## src/rtl/reset_ctrl_pkg.sv

```systemverilog
// Shared types for the reset sequencer: FSM states, reset-cause encoding and a small helper.
// The cause type is used only when RESET_CTRL_CAUSE_EN is defined.
package reset_ctrl_pkg;

    typedef enum logic [1:0] {
        StAssert  = 2'd0,
        StHold    = 2'd1,
        StRelease = 2'd2,
        StRun     = 2'd3
    } state_e;

    localparam int unsigned CauseW = 2;

    typedef enum logic [CauseW-1:0] {
        CausePor = 2'd0,
        CauseExt = 2'd1,
        CauseDbg = 2'd2,
        CauseSw  = 2'd3
    } cause_e;

    function automatic int unsigned max_u(input int unsigned a, input int unsigned b);
        return (a > b) ? a : b;
    endfunction

endpackage

```

## src/rtl/reset_ctrl_timer.sv

```systemverilog
// Loadable saturating down-counter with a zero flag; shared by the HOLD and RELEASE phases.
module reset_ctrl_timer #(
    parameter int unsigned Width = 4
) (
    input  logic             clk,
    input  logic             rst,
    input  logic             load_i,
    input  logic [Width-1:0] load_val_i,
    input  logic             dec_i,
    output logic             zero_o
);

    logic [Width-1:0] cnt_q, cnt_d;

    always_comb begin
        cnt_d = cnt_q;
        if (load_i) begin
            cnt_d = load_val_i;
        end else if (dec_i && (cnt_q != '0)) begin
            cnt_d = cnt_q - 1'b1;
        end
    end

    always_ff @(posedge clk) begin
        if (rst) begin
            cnt_q <= '0;
        end else begin
            cnt_q <= cnt_d;
        end
    end

    assign zero_o = (cnt_q == '0);

endmodule

```

## src/rtl/reset_ctrl.sv

```systemverilog
// Sequenced reset controller: holds all domains in reset, then releases them one by one.
// Define RESET_CTRL_CAUSE_EN to add the registered rst_cause output.
module reset_ctrl
    import reset_ctrl_pkg::*;
#(
    parameter int unsigned Domains    = 3,
    parameter int unsigned HoldCycles = 16,
    parameter int unsigned StageGap   = 4
) (
    input  logic               clk,
    input  logic               rst,
    input  logic               ext_rst_req,
    input  logic               ndmreset,
    input  logic               sw_rst_req,
    input  logic               havereset_ack,
    output logic [Domains-1:0] dom_rst_n,
    output logic               rst_done,
`ifdef RESET_CTRL_CAUSE_EN
    output logic [CauseW-1:0]  rst_cause,
`endif
    output logic               havereset
);

    localparam int unsigned CntW = $clog2(max_u(HoldCycles, StageGap) + 1);
    localparam int unsigned IdxW = (Domains > 1) ? $clog2(Domains) : 1;
    localparam logic [CntW-1:0] HoldLoad = CntW'(HoldCycles - 1);
    localparam logic [CntW-1:0] GapLoad  = CntW'(StageGap - 1);
    localparam logic [IdxW-1:0] LastIdx  = IdxW'(Domains - 1);

    state_e             state_q, state_d;
    logic [IdxW-1:0]    idx_q, idx_d;
    logic               sw_q, sw_d;
    logic [Domains-1:0] dom_q, dom_d;
    logic               done_q, done_d;
    logic               have_q, have_d;
    logic               tmr_load, tmr_dec, tmr_zero;
    logic [CntW-1:0]    tmr_val;
    logic               req_any;

    // A pulse landing in ASSERT is remembered so it counts in the first HOLD cycle.
    assign sw_d    = sw_rst_req & (state_q == StAssert);
    assign req_any = ext_rst_req | ndmreset | sw_rst_req | sw_q;

    always_ff @(posedge clk) begin
        if (rst) begin
            state_q <= StAssert;
            idx_q   <= '0;
            sw_q    <= 1'b0;
            dom_q   <= '0;
            done_q  <= 1'b0;
            have_q  <= 1'b1;
        end else begin
            state_q <= state_d;
            idx_q   <= idx_d;
            sw_q    <= sw_d;
            dom_q   <= dom_d;
            done_q  <= done_d;
            have_q  <= have_d;
        end
    end

    always_comb begin
        state_d  = state_q;
        idx_d    = idx_q;
        tmr_load = 1'b0;
        tmr_val  = HoldLoad;
        tmr_dec  = 1'b0;
        case (state_q)
            StAssert: begin
                state_d  = StHold;
                idx_d    = '0;
                tmr_load = 1'b1;
            end
            StHold: begin
                if (req_any) begin
                    tmr_load = 1'b1;
                end else if (tmr_zero) begin
                    state_d  = StRelease;
                    idx_d    = '0;
                    tmr_load = 1'b1;
                    tmr_val  = GapLoad;
                end else begin
                    tmr_dec = 1'b1;
                end
            end
            StRelease: begin
                // The last domain moves straight to RUN without a stage gap.
                if (req_any) begin
                    state_d = StAssert;
                end else if (idx_q == LastIdx) begin
                    state_d = StRun;
                end else if (tmr_zero) begin
                    idx_d    = idx_q + 1'b1;
                    tmr_load = 1'b1;
                    tmr_val  = GapLoad;
                end else begin
                    tmr_dec = 1'b1;
                end
            end
            StRun: begin
                if (req_any) begin
                    state_d = StAssert;
                end
            end
            default: state_d = StAssert;
        endcase
    end

    always_comb begin
        dom_d  = '0;
        done_d = 1'b0;
        have_d = have_q;
        case (state_d)
            StRelease: begin
                dom_d = dom_q;
                for (int i = 0; i < Domains; i++) begin
                    if (idx_d == IdxW'(i)) begin
                        dom_d[i] = 1'b1;
                    end
                end
            end
            StRun: begin
                dom_d  = '1;
                done_d = 1'b1;
            end
            default: ;
        endcase
        if (state_d == StAssert) begin
            have_d = 1'b1;
        end else if ((state_q == StRun) && havereset_ack) begin
            have_d = 1'b0;
        end
    end

    reset_ctrl_timer #(
        .Width(CntW)
    ) u_timer (
        .clk       (clk),
        .rst       (rst),
        .load_i    (tmr_load),
        .load_val_i(tmr_val),
        .dec_i     (tmr_dec),
        .zero_o    (tmr_zero)
    );

`ifdef RESET_CTRL_CAUSE_EN
    cause_e cause_q, cause_d;

    always_comb begin
        cause_d = cause_q;
        if ((state_d == StAssert) && (state_q != StAssert)) begin
            if (ext_rst_req) begin
                cause_d = CauseExt;
            end else if (ndmreset) begin
                cause_d = CauseDbg;
            end else begin
                cause_d = CauseSw;
            end
        end
    end

    always_ff @(posedge clk) begin
        if (rst) begin
            cause_q <= CausePor;
        end else begin
            cause_q <= cause_d;
        end
    end

    assign rst_cause = cause_q;
`endif

    assign dom_rst_n = dom_q;
    assign rst_done  = done_q;
    assign havereset = have_q;

endmodule

```

## config.mk

```make
export PLATFORM = asap7
export DESIGN_NAME = reset_ctrl
export DESIGN_NICKNAME = d
export VERILOG_FILES = /design/src/rtl/reset_ctrl_pkg.sv /design/src/rtl/reset_ctrl_timer.sv /design/src/rtl/reset_ctrl.sv
export SDC_FILE = /design/constraint.sdc
export NUM_CORES = 1
export LEC_CHECK = 0
export ABC_AREA = 1
export ABC_CLOCK_PERIOD_IN_PS = 220
export BUFFER_PORTS_ARGS = -buffer_cell BUFx3_ASAP7_75t_R
export CORE_UTILIZATION = 45
export CORNER = BC
export CTS_CLUSTER_DIAMETER = 10
export DETAILED_ROUTE_END_ITERATION = 8
export PLACE_DENSITY = 0.67
export SETUP_SLACK_MARGIN = 15.0
export SLEW_MARGIN = 20
export SYNTH_ARGS = -nofsm -noshare
export SYNTH_HDL_FRONTEND = slang
export SYNTH_SLANG_ARGS = --single-unit
```

## constraint.sdc

```tcl
# times in ps, capacitances in fF
create_clock -name clk -period 220 [get_ports clk]
set_input_delay 33 -clock clk [delete_from_list [all_inputs] [get_ports clk]]
set_output_delay 33 -clock clk [all_outputs]
set_load 0.5 [all_outputs]
```

==> metrics.csv, run 1 <==
stage;metric;value;unit
synth;yosys_warnings;1;
detailed_routing;wl_m3;113;um
hold_path;hold_end;sw_q$_SDFF_PP0_;
hold_path;hold_path_startpoint;sw_rst_req;
setup_path;crit_arrival;203;ps
layout;n_antenna_cell;0;
detailed_routing;avgRoutedWirePerCell;1.24;um
detailed_routing;wl_m2;84;um
detailed_routing;vias;939;
floorplan;dieArea;60.6;um2
layout;final_common_cell;INVx1;
layout;final_cell_mix;16 x INVx1, 15 x DFFHQNx1, 12 x AOI21x1;
setup_path;worst-endpoint-required;245;ps
cts;clock-sinks;15;
cts;htreeDepth;1;
synth;async_flop_share;0;%
power;peakVddDrop;5.95;mV
grt;overflow;0;
setup_path;critPathMaxStageDelay;52;ps
setup_path;reg2reg_depth;7;
setup_path;crit_slowest_cell;DFFHQNx1;
sta;fin_worst_skew;2.69;ps
sta;timing.fmax;5600;MHz
sta;hold_viol_final;0;
setup_path;crit_start;u_timer.cnt_q[2]$_SDFFE_PP0P_;
setup_path;r2r_start;u_timer.cnt_q[2]$_SDFFE_PP0P_;
setup_path;path_common_cell;NAND2x2;
floorplan;fp.dieW;7.79;um
detailed_routing;final_antenna_net_count;0;
sta;rsz0062_at_grt;no;
cts;ctsResizeCount;0;
setup_path;crit_path_max_fanout;4;
synth;syn_avg_cell_area;0.124;um2
setup_path;crit_type;reg -> reg;
cts;cts_buffers;3;
layout;area_growth;15.5;%
cts;path_clk_slew;22;ps
cts;clockBufferDepth;2;
job;maxCapViolations;0;
detailed_routing;drt-total-wl;217;um
setup_path;cp_top_family;simple AND/OR/NAND/NOR gates;
synth;yosysSeqAreaShare;29.0;%
placed_design;place_area;16.9;um2
placed_design;routabilityCongestion;0.491;
synth;yosys_register_bits;15;
sta;max_slew_margin;85.1;%
grt;grt_max_degree;11;
layout;n_fill_cell;177;
detailed_routing;m4WireLength;9;um
setup_path;crit_chain;NAND2x2 -> NOR3x2 -> NAND2x2 -> OA21x2 -> NOR2x2 -> AND2x2 -> AOI21x1;
detailed_routing;post-route-drc-count;0;
floorplan;dieHeight;7.79;um
cts;postCtsSetupBuffers;0;
detailed_routing;viasPerCell;5.37;
grt;grt_pass1_vias;975;
setup_path;rr_endpoint;dom_rst_n[0]$_SDFFE_PP0P_;
floorplan;fp-row-count;21;
layout;drive_gt1_share;36.8;%
synth;synthXorXnorAreaFrac;1.06;%
sta;worst_pin_slew;47.6;ps
setup_path;crit_buf_inv;0;
synth;post_synth_and_or_nand_nor_area_fraction;35.4;%
sta;maxSlewViolCount;0;
placed_design;place.port_buffers;10;
synth;synth_compound_area_share;25.3;%
detailed_routing;dr.pass1.iters;2;
floorplan;start_util;46.4;%
setup_path;cp-start-kind;flip-flop;
synth;synth_fa_ha_area_share;0;%
synth;netlist-cell-type-count;25;
sta;tns;0;ps
synth;synthCells;121;
grt;grtUsageTotal;5.09;%
power;power_density;12800;nW/um2
floorplan;ios;11;
hold_path;hp-class;in -> reg;
detailed_routing;drtIter0Drc;12;
cts;cts_tree;done;
sta;finalCriticalPeriod;178;ps
cts;cts_hold_buf;0;
hold_path;whs_path_depth;2;
power;p_leak;10.7;nW
placed_design;dp_hpwl;184;um
layout;fin_nets;140;
cts;insertion_delay;33;ps
synth;ys.flop_type;DFFHQNx1;
sta;fin_crit_sh;81.1;%
status;status;finished clean;
floorplan;core;32.5;um2
grt;grt_pass1_wl;388;um
setup_path;cp-end-kind;flip-flop;
setup_path;r2r_slack;42;ps
synth;synth_comb_area_leader;simple AND/OR/NAND/NOR gates;
sta;setup_viol;0;
synth;synth_area;15.1;um2
cts;cts-root-buf;BUFx2;
synth;syn-num-nets;127;
layout;final_area;17.4;um2
[how the worst max path moves through the flow]
| stage | endpoint | slack (ps) | cells past startpoint |
|---|---|---|---|
| 6_report | dom_rst_n[0]$_SDFFE_PP0P_ | 42 | 7 |
| 5_1_grt | dom_rst_n[0]$_SDFFE_PP0P_ | 34 | 7 |
| 4_1_cts | dom_rst_n[0]$_SDFFE_PP0P_ | 42 | 7 |
| 3_5_place_dp | dom_rst_n[0]$_SDFFE_PP0P_ | 39 | 7 |
| 3_3_place_gp | dom_rst_n[2]$_SDFFE_PP0P_ | 41 | 7 |
| 2_1_floorplan | dom_rst_n[2]$_SDFFE_PP0P_ | 48 | 7 |
[cell usage after synthesis, types with 2 or more instances]
cell       n  area share, %
AO21x1     8            4.6
NOR2x2     8            7.7
INVx3      4            1.9
NAND2x2    5            4.8
OA21x2     4            2.7
OAI21x1    9            7.0
NOR3x1     2            2.1
INVx1     16            4.6
NAND2x1   10            5.8
NOR2x1     8            4.6
DFFHQNx1  15             29
NAND3x1    2            2.1
AOI21x1   12            9.3
AND2x2     7            4.1
[metrics by stage]
stage | worst slack [ps] | hold WS [ps] | util, % | std cells | total power, mW
final | 41.6 | 9.66 | 53.6 | 175 | 0.222
after global routing | 33.5 | 8.90 | 53.6 | 175 | 0.228
after CTS | 41.6 | 8.85 | 53.6 | 175 | 0.224
after detailed placement | 38.9 | 47.0 | 52.2 | 171 | 0.141
after global placement | 41.2 | 46.6 | 52.2 | 171 | 0.141
after floorplan | 48.1 | 33.0 | - | 121 | 0.137
[cell families after synthesis]
family / count (synthesis)
simple gates: 46
compound gates: 35
xor+xnor: 1
flops: 15
buf+inv: 24
[power breakdown]
group	switching (mW)	total [mW]	internal (mW)	leakage [nW]
registers	0.00441	0.108	0.104	2.37
logic	0.0171	0.0290	0.0119	7.94
clock network	0.0359	0.0850	0.0490	0.359
[registers in the layout (all words and copies together), names as in the netlist]
signal,count
dom_rst_n,3
havereset,1
idx_q,2
rst_done,1
state_q,2
sw_q,1
u_timer.cnt_q,5
[final cells by class]
class / instances / area [um2] / share of cell area [%]
clock buffer: 4 / 0.452 / 2.60
inverter: 21 / 1.08 / 6.20
multi-input combinational: 82 / 9.30 / 53.5
sequential: 15 / 4.37 / 25.1
tap: 42 / 1.22 / 7.04
timing repair buffer: 11 / 0.962 / 5.53
[metal layers]
| layer | vias to the layer above | part of all wire, % | GRT usage (%) |
|---|---|---|---|
| M1 | 404 | - | - |
| M2 | 501 | 39 | 9.82 |
| M3 | 22 | 52 | 10.7 |
| M4 | 12 | 4.1 | 1.96 |
| M5 | 0 | 4.1 | 2.47 |
| M6 | 0 | 0 | 0 |
| M7 | - | 0 | 0 |
Power figures use the tool's default switching activity.
==> run 2, diff against run 1 <==
--- a/config.mk
+++ b/config.mk
@@ -6,13 +6,13 @@
 export NUM_CORES = 1
 export LEC_CHECK = 0
 export ABC_AREA = 1
-export ABC_CLOCK_PERIOD_IN_PS = 220
+export ABC_CLOCK_PERIOD_IN_PS = 150
 export BUFFER_PORTS_ARGS = -buffer_cell BUFx3_ASAP7_75t_R
 export CORE_UTILIZATION = 45
 export CORNER = BC
 export CTS_CLUSTER_DIAMETER = 10
 export DETAILED_ROUTE_END_ITERATION = 8
-export PLACE_DENSITY = 0.67
+export PLACE_DENSITY = 0.7
 export SETUP_SLACK_MARGIN = 15.0
 export SLEW_MARGIN = 20
 export SYNTH_ARGS = -nofsm -noshare
==> constraint.sdc (replaced) <==
# times in ps, capacitances in fF
create_clock -name clk -period 150 [get_ports clk]
set_input_delay 22.5 -clock clk [delete_from_list [all_inputs] [get_ports clk]]
set_output_delay 22.5 -clock clk [all_outputs]
set_load 0.5 [all_outputs]
==> run 2 against run 1 <==
The flow now finishes with violations (negative setup slack). Final cell count is 14% higher. Sequential power grew 45%. Critical path depth is the same. Hold slack got worse by 6.8 ps. Die area is the same. Via count increased by 9.1%. Worst setup slack got worse by 57 ps. Power rose by 53%. Global-route usage is 0.61 points higher. Design area up 14%. Clock-buffer cell count unchanged. Critical path type unchanged. Critical endpoint is now dom_rst_n[2]$_SDFFE_PP0P_. Highest routed layer unchanged.
==> metrics.csv, run 2 (same netlist as run 1, synthesis figures left out) <==
stage;metric;value;unit
placed_design;place_area;18.4;um2
floorplan;fp.dieW;7.79;um
power;power_density;17200;nW/um2
grt;grt_max_degree;11;
layout;final_cell_mix;34 x BUFx3, 16 x INVx1, 15 x DFFHQNx1;
layout;n_antenna_cell;0;
setup_path;worst-endpoint-required;175;ps
cts;clock-sinks;15;
setup_path;crit_path_max_fanout;3;
setup_path;cp-end-kind;flip-flop;
layout;final_area;19.8;um2
setup_path;reg2reg_depth;7;
cts;htreeDepth;1;
cts;cts_buffers;3;
cts;clockBufferDepth;2;
hold_path;hp-class;in -> reg;
placed_design;place.port_buffers;10;
floorplan;ios;11;
cts;cts-root-buf;BUFx2;
sta;worst_pin_slew;33.5;ps
setup_path;cp-start-kind;flip-flop;
grt;grt_pass1_vias;1041;
layout;area_growth;31.6;%
status;failed_checks;negative setup slack;
grt;grt_pass1_wl;437;um
hold_path;whs_path_depth;2;
sta;worst_slack;-15.0;ps
floorplan;dieArea;60.6;um2
detailed_routing;avgRoutedWirePerCell;1.23;um
sta;fin_worst_skew;2.09;ps
detailed_routing;drtIter0Drc;13;
layout;largest_register_ffs;5;
grt;grtUsageTotal;5.70;%
power;power;0.341;mW
sta;setup_viol;10;
floorplan;fp-row-count;21;
floorplan;core;32.5;um2
cts;insertion_delay;32;ps
sta;timing.fmax;6060;MHz
grt;overflow;0;
placed_design;place_inst;188;
sta;rsz0062_at_grt;yes;
layout;stdcell_count;200;
detailed_routing;vias;1024;
sta;fin_crit_sh;110;%
sta;finalCriticalPeriod;165;ps
sta;maxSlewViolCount;0;
detailed_routing;dr.pass1.iters;2;
setup_path;crit_arrival;190;ps
layout;final_common_cell;BUFx3;
power;p_leak;13.5;nW
cts;path_clk_slew;21;ps
layout;top_register;u_timer.cnt_q;
detailed_routing;post-route-drc-count;0;
layout;drive_gt1_share;49.4;%
detailed_routing;drt-total-wl;245;um
placed_design;dp_hpwl;198;um
job;maxCapViolations;0;
setup_path;crit_type;reg -> reg;
power;peakVddDrop;8.59;mV
detailed_routing;viasPerCell;5.12;
detailed_routing;final_antenna_net_count;0;
layout;fin_nets;165;
floorplan;start_util;46.4;%
cts;cts_tree;done;
sta;hold_viol_final;0;
floorplan;dieHeight;7.79;um
status;status;finished with violations;
sta;max_slew_margin;89.5;%
placed_design;routabilityCongestion;0.458;
## run 2: changes by cell type in the layout (fill, tap and decap cells not counted), sizes merged
| cell | before | now |
|---|---|---|
| BUF | 15 | 40 |
## run 2: final timing paths
check	startpoint	end	slack, ps
min reg2reg	dom_rst_n[0]$_SDFFE_PP0P_	dom_rst_n[0]$_SDFFE_PP0P_	48
min	rst	u_timer.cnt_q[1]$_SDFFE_PP0P_	3
max reg2reg	u_timer.cnt_q[1]$_SDFFE_PP0P_	dom_rst_n[2]$_SDFFE_PP0P_	-15
max	u_timer.cnt_q[1]$_SDFFE_PP0P_	dom_rst_n[2]$_SDFFE_PP0P_	-15
## run 2: what timing repair did
item,4_1_cts,5_1_grt
endpoints found under the hold margin,1,0
endpoints found under the setup margin,13,13
hold buffers,1,0
setup buffers,5,2
resized for setup,4,1
pin swaps,10,8
## run 2: final cells by class
type | instances | area, um2
Tap cell | 42 | 1.22
Fill cell | 175 | 12.6
Timing Repair Buffer | 36 | 3.19
Sequential cell | 15 | 4.37
Clock buffer | 4 | 0.452
Inverter | 21 | 1.08
Multi-Input combinational cell | 82 | 9.49
## run 2: power by group
group / internal, mW / leakage, nW / switching, mW
clock: 0.0719 / 0.359 / 0.0534
combinational: 0.0280 / 10.8 / 0.0308
sequential: 0.152 / 2.37 / 0.00464
## run 2: stage by stage
stage               setup TNS, ps  setup slack [ps]  utilization (%)  hold slack [ps]
floorplan                    -161             -20.2                -             22.5
global placement             -144             -19.2             56.8             36.4
detailed placement           -159             -20.4             56.8             36.4
CTS                          -113             -14.2             60.3             3.09
global route                 -170             -20.2             61.1             3.81
finish                       -117             -15.0             61.1             2.89
## run 2: metal layers
layer	global-route usage, %	wire (um)	part of all wire [%]	vias up
M7	0	0	0	-
M5	2.11	6	2.4	0
M4	1.47	14	5.7	7
M6	0	0	0	0
M2	12.9	105	43	532
M3	11.4	119	49	31
M1	-	-	-	454
## run 2: worst max-delay path: stages, from the launching register on
cell and delay [ps]:
DFFHQNx1 46, NAND2x2 21, NOR3x2 17, NAND2x2 14, OA21x2 24, NOR2x2 10, AND2x2 17, AOI21x1 8
==> run 3, diff against run 2 <==
--- a/config.mk
+++ b/config.mk
@@ -6,13 +6,13 @@
 export NUM_CORES = 1
 export LEC_CHECK = 0
 export ABC_AREA = 1
-export ABC_CLOCK_PERIOD_IN_PS = 150
+export ABC_CLOCK_PERIOD_IN_PS = 160
 export BUFFER_PORTS_ARGS = -buffer_cell BUFx3_ASAP7_75t_R
 export CORE_UTILIZATION = 45
 export CORNER = BC
 export CTS_CLUSTER_DIAMETER = 10
 export DETAILED_ROUTE_END_ITERATION = 8
-export PLACE_DENSITY = 0.7
+export PLACE_DENSITY = 0.67
 export SETUP_SLACK_MARGIN = 15.0
 export SLEW_MARGIN = 20
 export SYNTH_ARGS = -nofsm -noshare
==> constraint.sdc (replaced) <==
# times in ps, capacitances in fF
create_clock -name clk -period 160 [get_ports clk]
set_input_delay 24 -clock clk [delete_from_list [all_inputs] [get_ports clk]]
set_output_delay 24 -clock clk [all_outputs]
set_load 0.5 [all_outputs]
==> run 3 against run 2 <==
The flow still finishes with violations (negative setup slack). Fmax up 0.48%. Sequential cell count unchanged. Combinational power is 8.2% lower.
==> metrics.csv, run 3 (same netlist as run 1, synthesis figures left out) <==
stage;metric;value;unit
status;status;finished with violations;
status;failed_checks;negative setup slack;
sta;rsz0062_at_grt;yes;
layout;final_common_cell;BUFx3;
grt;grt_max_degree;11;
setup_path;r2r_slack;-4;ps
setup_path;path_common_cell;NAND2x2;
sta;hold_viol_final;0;
sta;worst_slack;-4.24;ps
setup_path;crit_chain;NAND2x2 -> NOR3x2 -> NAND2x2 -> OA21x2 -> NOR2x2 -> AND2x2 -> AOI21x1;
power;power_density;16200;nW/um2
detailed_routing;final_antenna_net_count;0;
detailed_routing;vias;1032;
layout;drive_gt1_share;48.4;%
cts;path_clk_slew;23;ps
detailed_routing;post-route-drc-count;0;
sta;fin_crit_sh;103;%
setup_path;critPathMaxStageDelay;47;ps
layout;final_util;60.8;%
cts;htreeDepth;1;
sta;worst_pin_slew;36.2;ps
placed_design;place_inst;191;
cts;clockBufferDepth;2;
hold_path;hp-class;in -> reg;
cts;cts-root-buf;BUFx2;
power;p_leak;13.7;nW
sta;finalCriticalPeriod;164;ps
floorplan;fp-row-count;21;
placed_design;place.port_buffers;10;
layout;final_cell_mix;35 x BUFx3, 15 x INVx1, 15 x DFFHQNx1;
sta;fin_worst_skew;3.26;ps
setup_path;cp-end-kind;flip-flop;
power;power;0.319;mW
sta;setup_viol;7;
layout;fin_nets;166;
detailed_routing;drtIter0Drc;9;
power;peakVddDrop;7.45;mV
floorplan;dieArea;60.6;um2
sta;timing.fmax;6090;MHz
detailed_routing;drt-total-wl;245;um
grt;grt_pass1_wl;424;um
sta;max_slew_margin;88.7;%
layout;stdcell_count;201;
setup_path;crit_type;reg -> reg;
grt;grt_pass1_vias;1126;
floorplan;start_util;46.4;%
grt;grtUsageTotal;5.64;%
setup_path;crit_slowest_cell;DFFHQNx1;
layout;area_growth;31.1;%
sta;tns;-15.0;ps
layout;top_register;u_timer.cnt_q;
cts;cts_tree;done;
layout;n_fill_cell;178;
grt;overflow;0;
cts;cts_buffers;3;
floorplan;ios;11;
setup_path;cp-start-kind;flip-flop;
cts;insertion_delay;33;ps
detailed_routing;avgRoutedWirePerCell;1.22;um
detailed_routing;viasPerCell;5.13;
floorplan;dieHeight;7.79;um
placed_design;dp_hpwl;208;um
layout;largest_register_ffs;5;
setup_path;crit_arrival;189;ps
floorplan;core;32.5;um2
placed_design;routabilityCongestion;0.469;
detailed_routing;dr.pass1.iters;2;
layout;n_antenna_cell;0;
floorplan;fp.dieW;7.79;um
setup_path;worst-endpoint-required;184;ps
job;maxCapViolations;0;
cts;clock-sinks;15;
sta;maxSlewViolCount;0;
setup_path;crit_path_max_fanout;3;
==> run 3: path summary, 6_finish.rpt <==
check                                                     end  cells past startpoint                          start
worst min-delay path            u_timer.cnt_q[0]$_SDFFE_PP0P_                      2                            rst
worst min register to register      dom_rst_n[1]$_SDFFE_PP0P_                      2      dom_rst_n[1]$_SDFFE_PP0P_
worst max register to register      dom_rst_n[0]$_SDFFE_PP0P_                      7  u_timer.cnt_q[2]$_SDFFE_PP0P_
worst max-delay path                dom_rst_n[0]$_SDFFE_PP0P_                      7  u_timer.cnt_q[2]$_SDFFE_PP0P_
==> run 3: stage by stage <==
step           instance area (um2)  hold WS [ps]  setup slack [ps]
2_1_floorplan                 15.1          24.0             -10.2
3_3_place_gp                  18.7          37.8             -7.18
3_5_place_dp                  18.7          38.0             -8.18
4_1_cts                       19.7          5.53             -3.40
5_1_grt                       19.7          5.03             -8.94
6_report                      19.7          5.32             -4.24
==> run 3: routing by layer <==
metal  track usage [%]  wire, um  vias to the layer above
M2                9.69        85                      539
M1                   -         -                      456
M5                2.62        11                        0
M3                13.2       138                       24
M7                   0         0                        -
M4                1.82         9                       13
M6                   0         0                        0
==> run 3: repair_timing <==
action                                  4_1_cts  5_1_grt
gates resized for setup                       2        0
hold buffers                                  1        0
cloned                                        0        0
pin swaps                                    11        9
setup buffers                                 4        1
endpoints found under the setup margin       11       12
hold endpoints to repair                      1        0
==> run 3: where the power goes <==
part	internal [mW]	total, mW	switching [mW]
Sequential	0.143	0.147	0.00456
Clock	0.0674	0.118	0.0504
Combinational	0.0263	0.0540	0.0277
Total	0.236	0.319	0.0827
==> run 3: final cells by class <==
cell class | instances | area (um2) | area share, %
clock buffer | 4 | 0.452 | 2.29
inverter | 21 | 1.09 | 5.54
multi-input combinational | 82 | 9.32 | 47.2
sequential | 15 | 4.37 | 22.2
tap | 42 | 1.22 | 6.20
timing repair buffer | 37 | 3.28 | 16.6
==> run 3: critical path: cells and delay by family (launching register included) <==
family | cells | cell delay, ps
AO/OA/AOI/OAI | 2 | 31
flip-flops | 1 | 47
AND/OR/NAND/NOR | 5 | 75
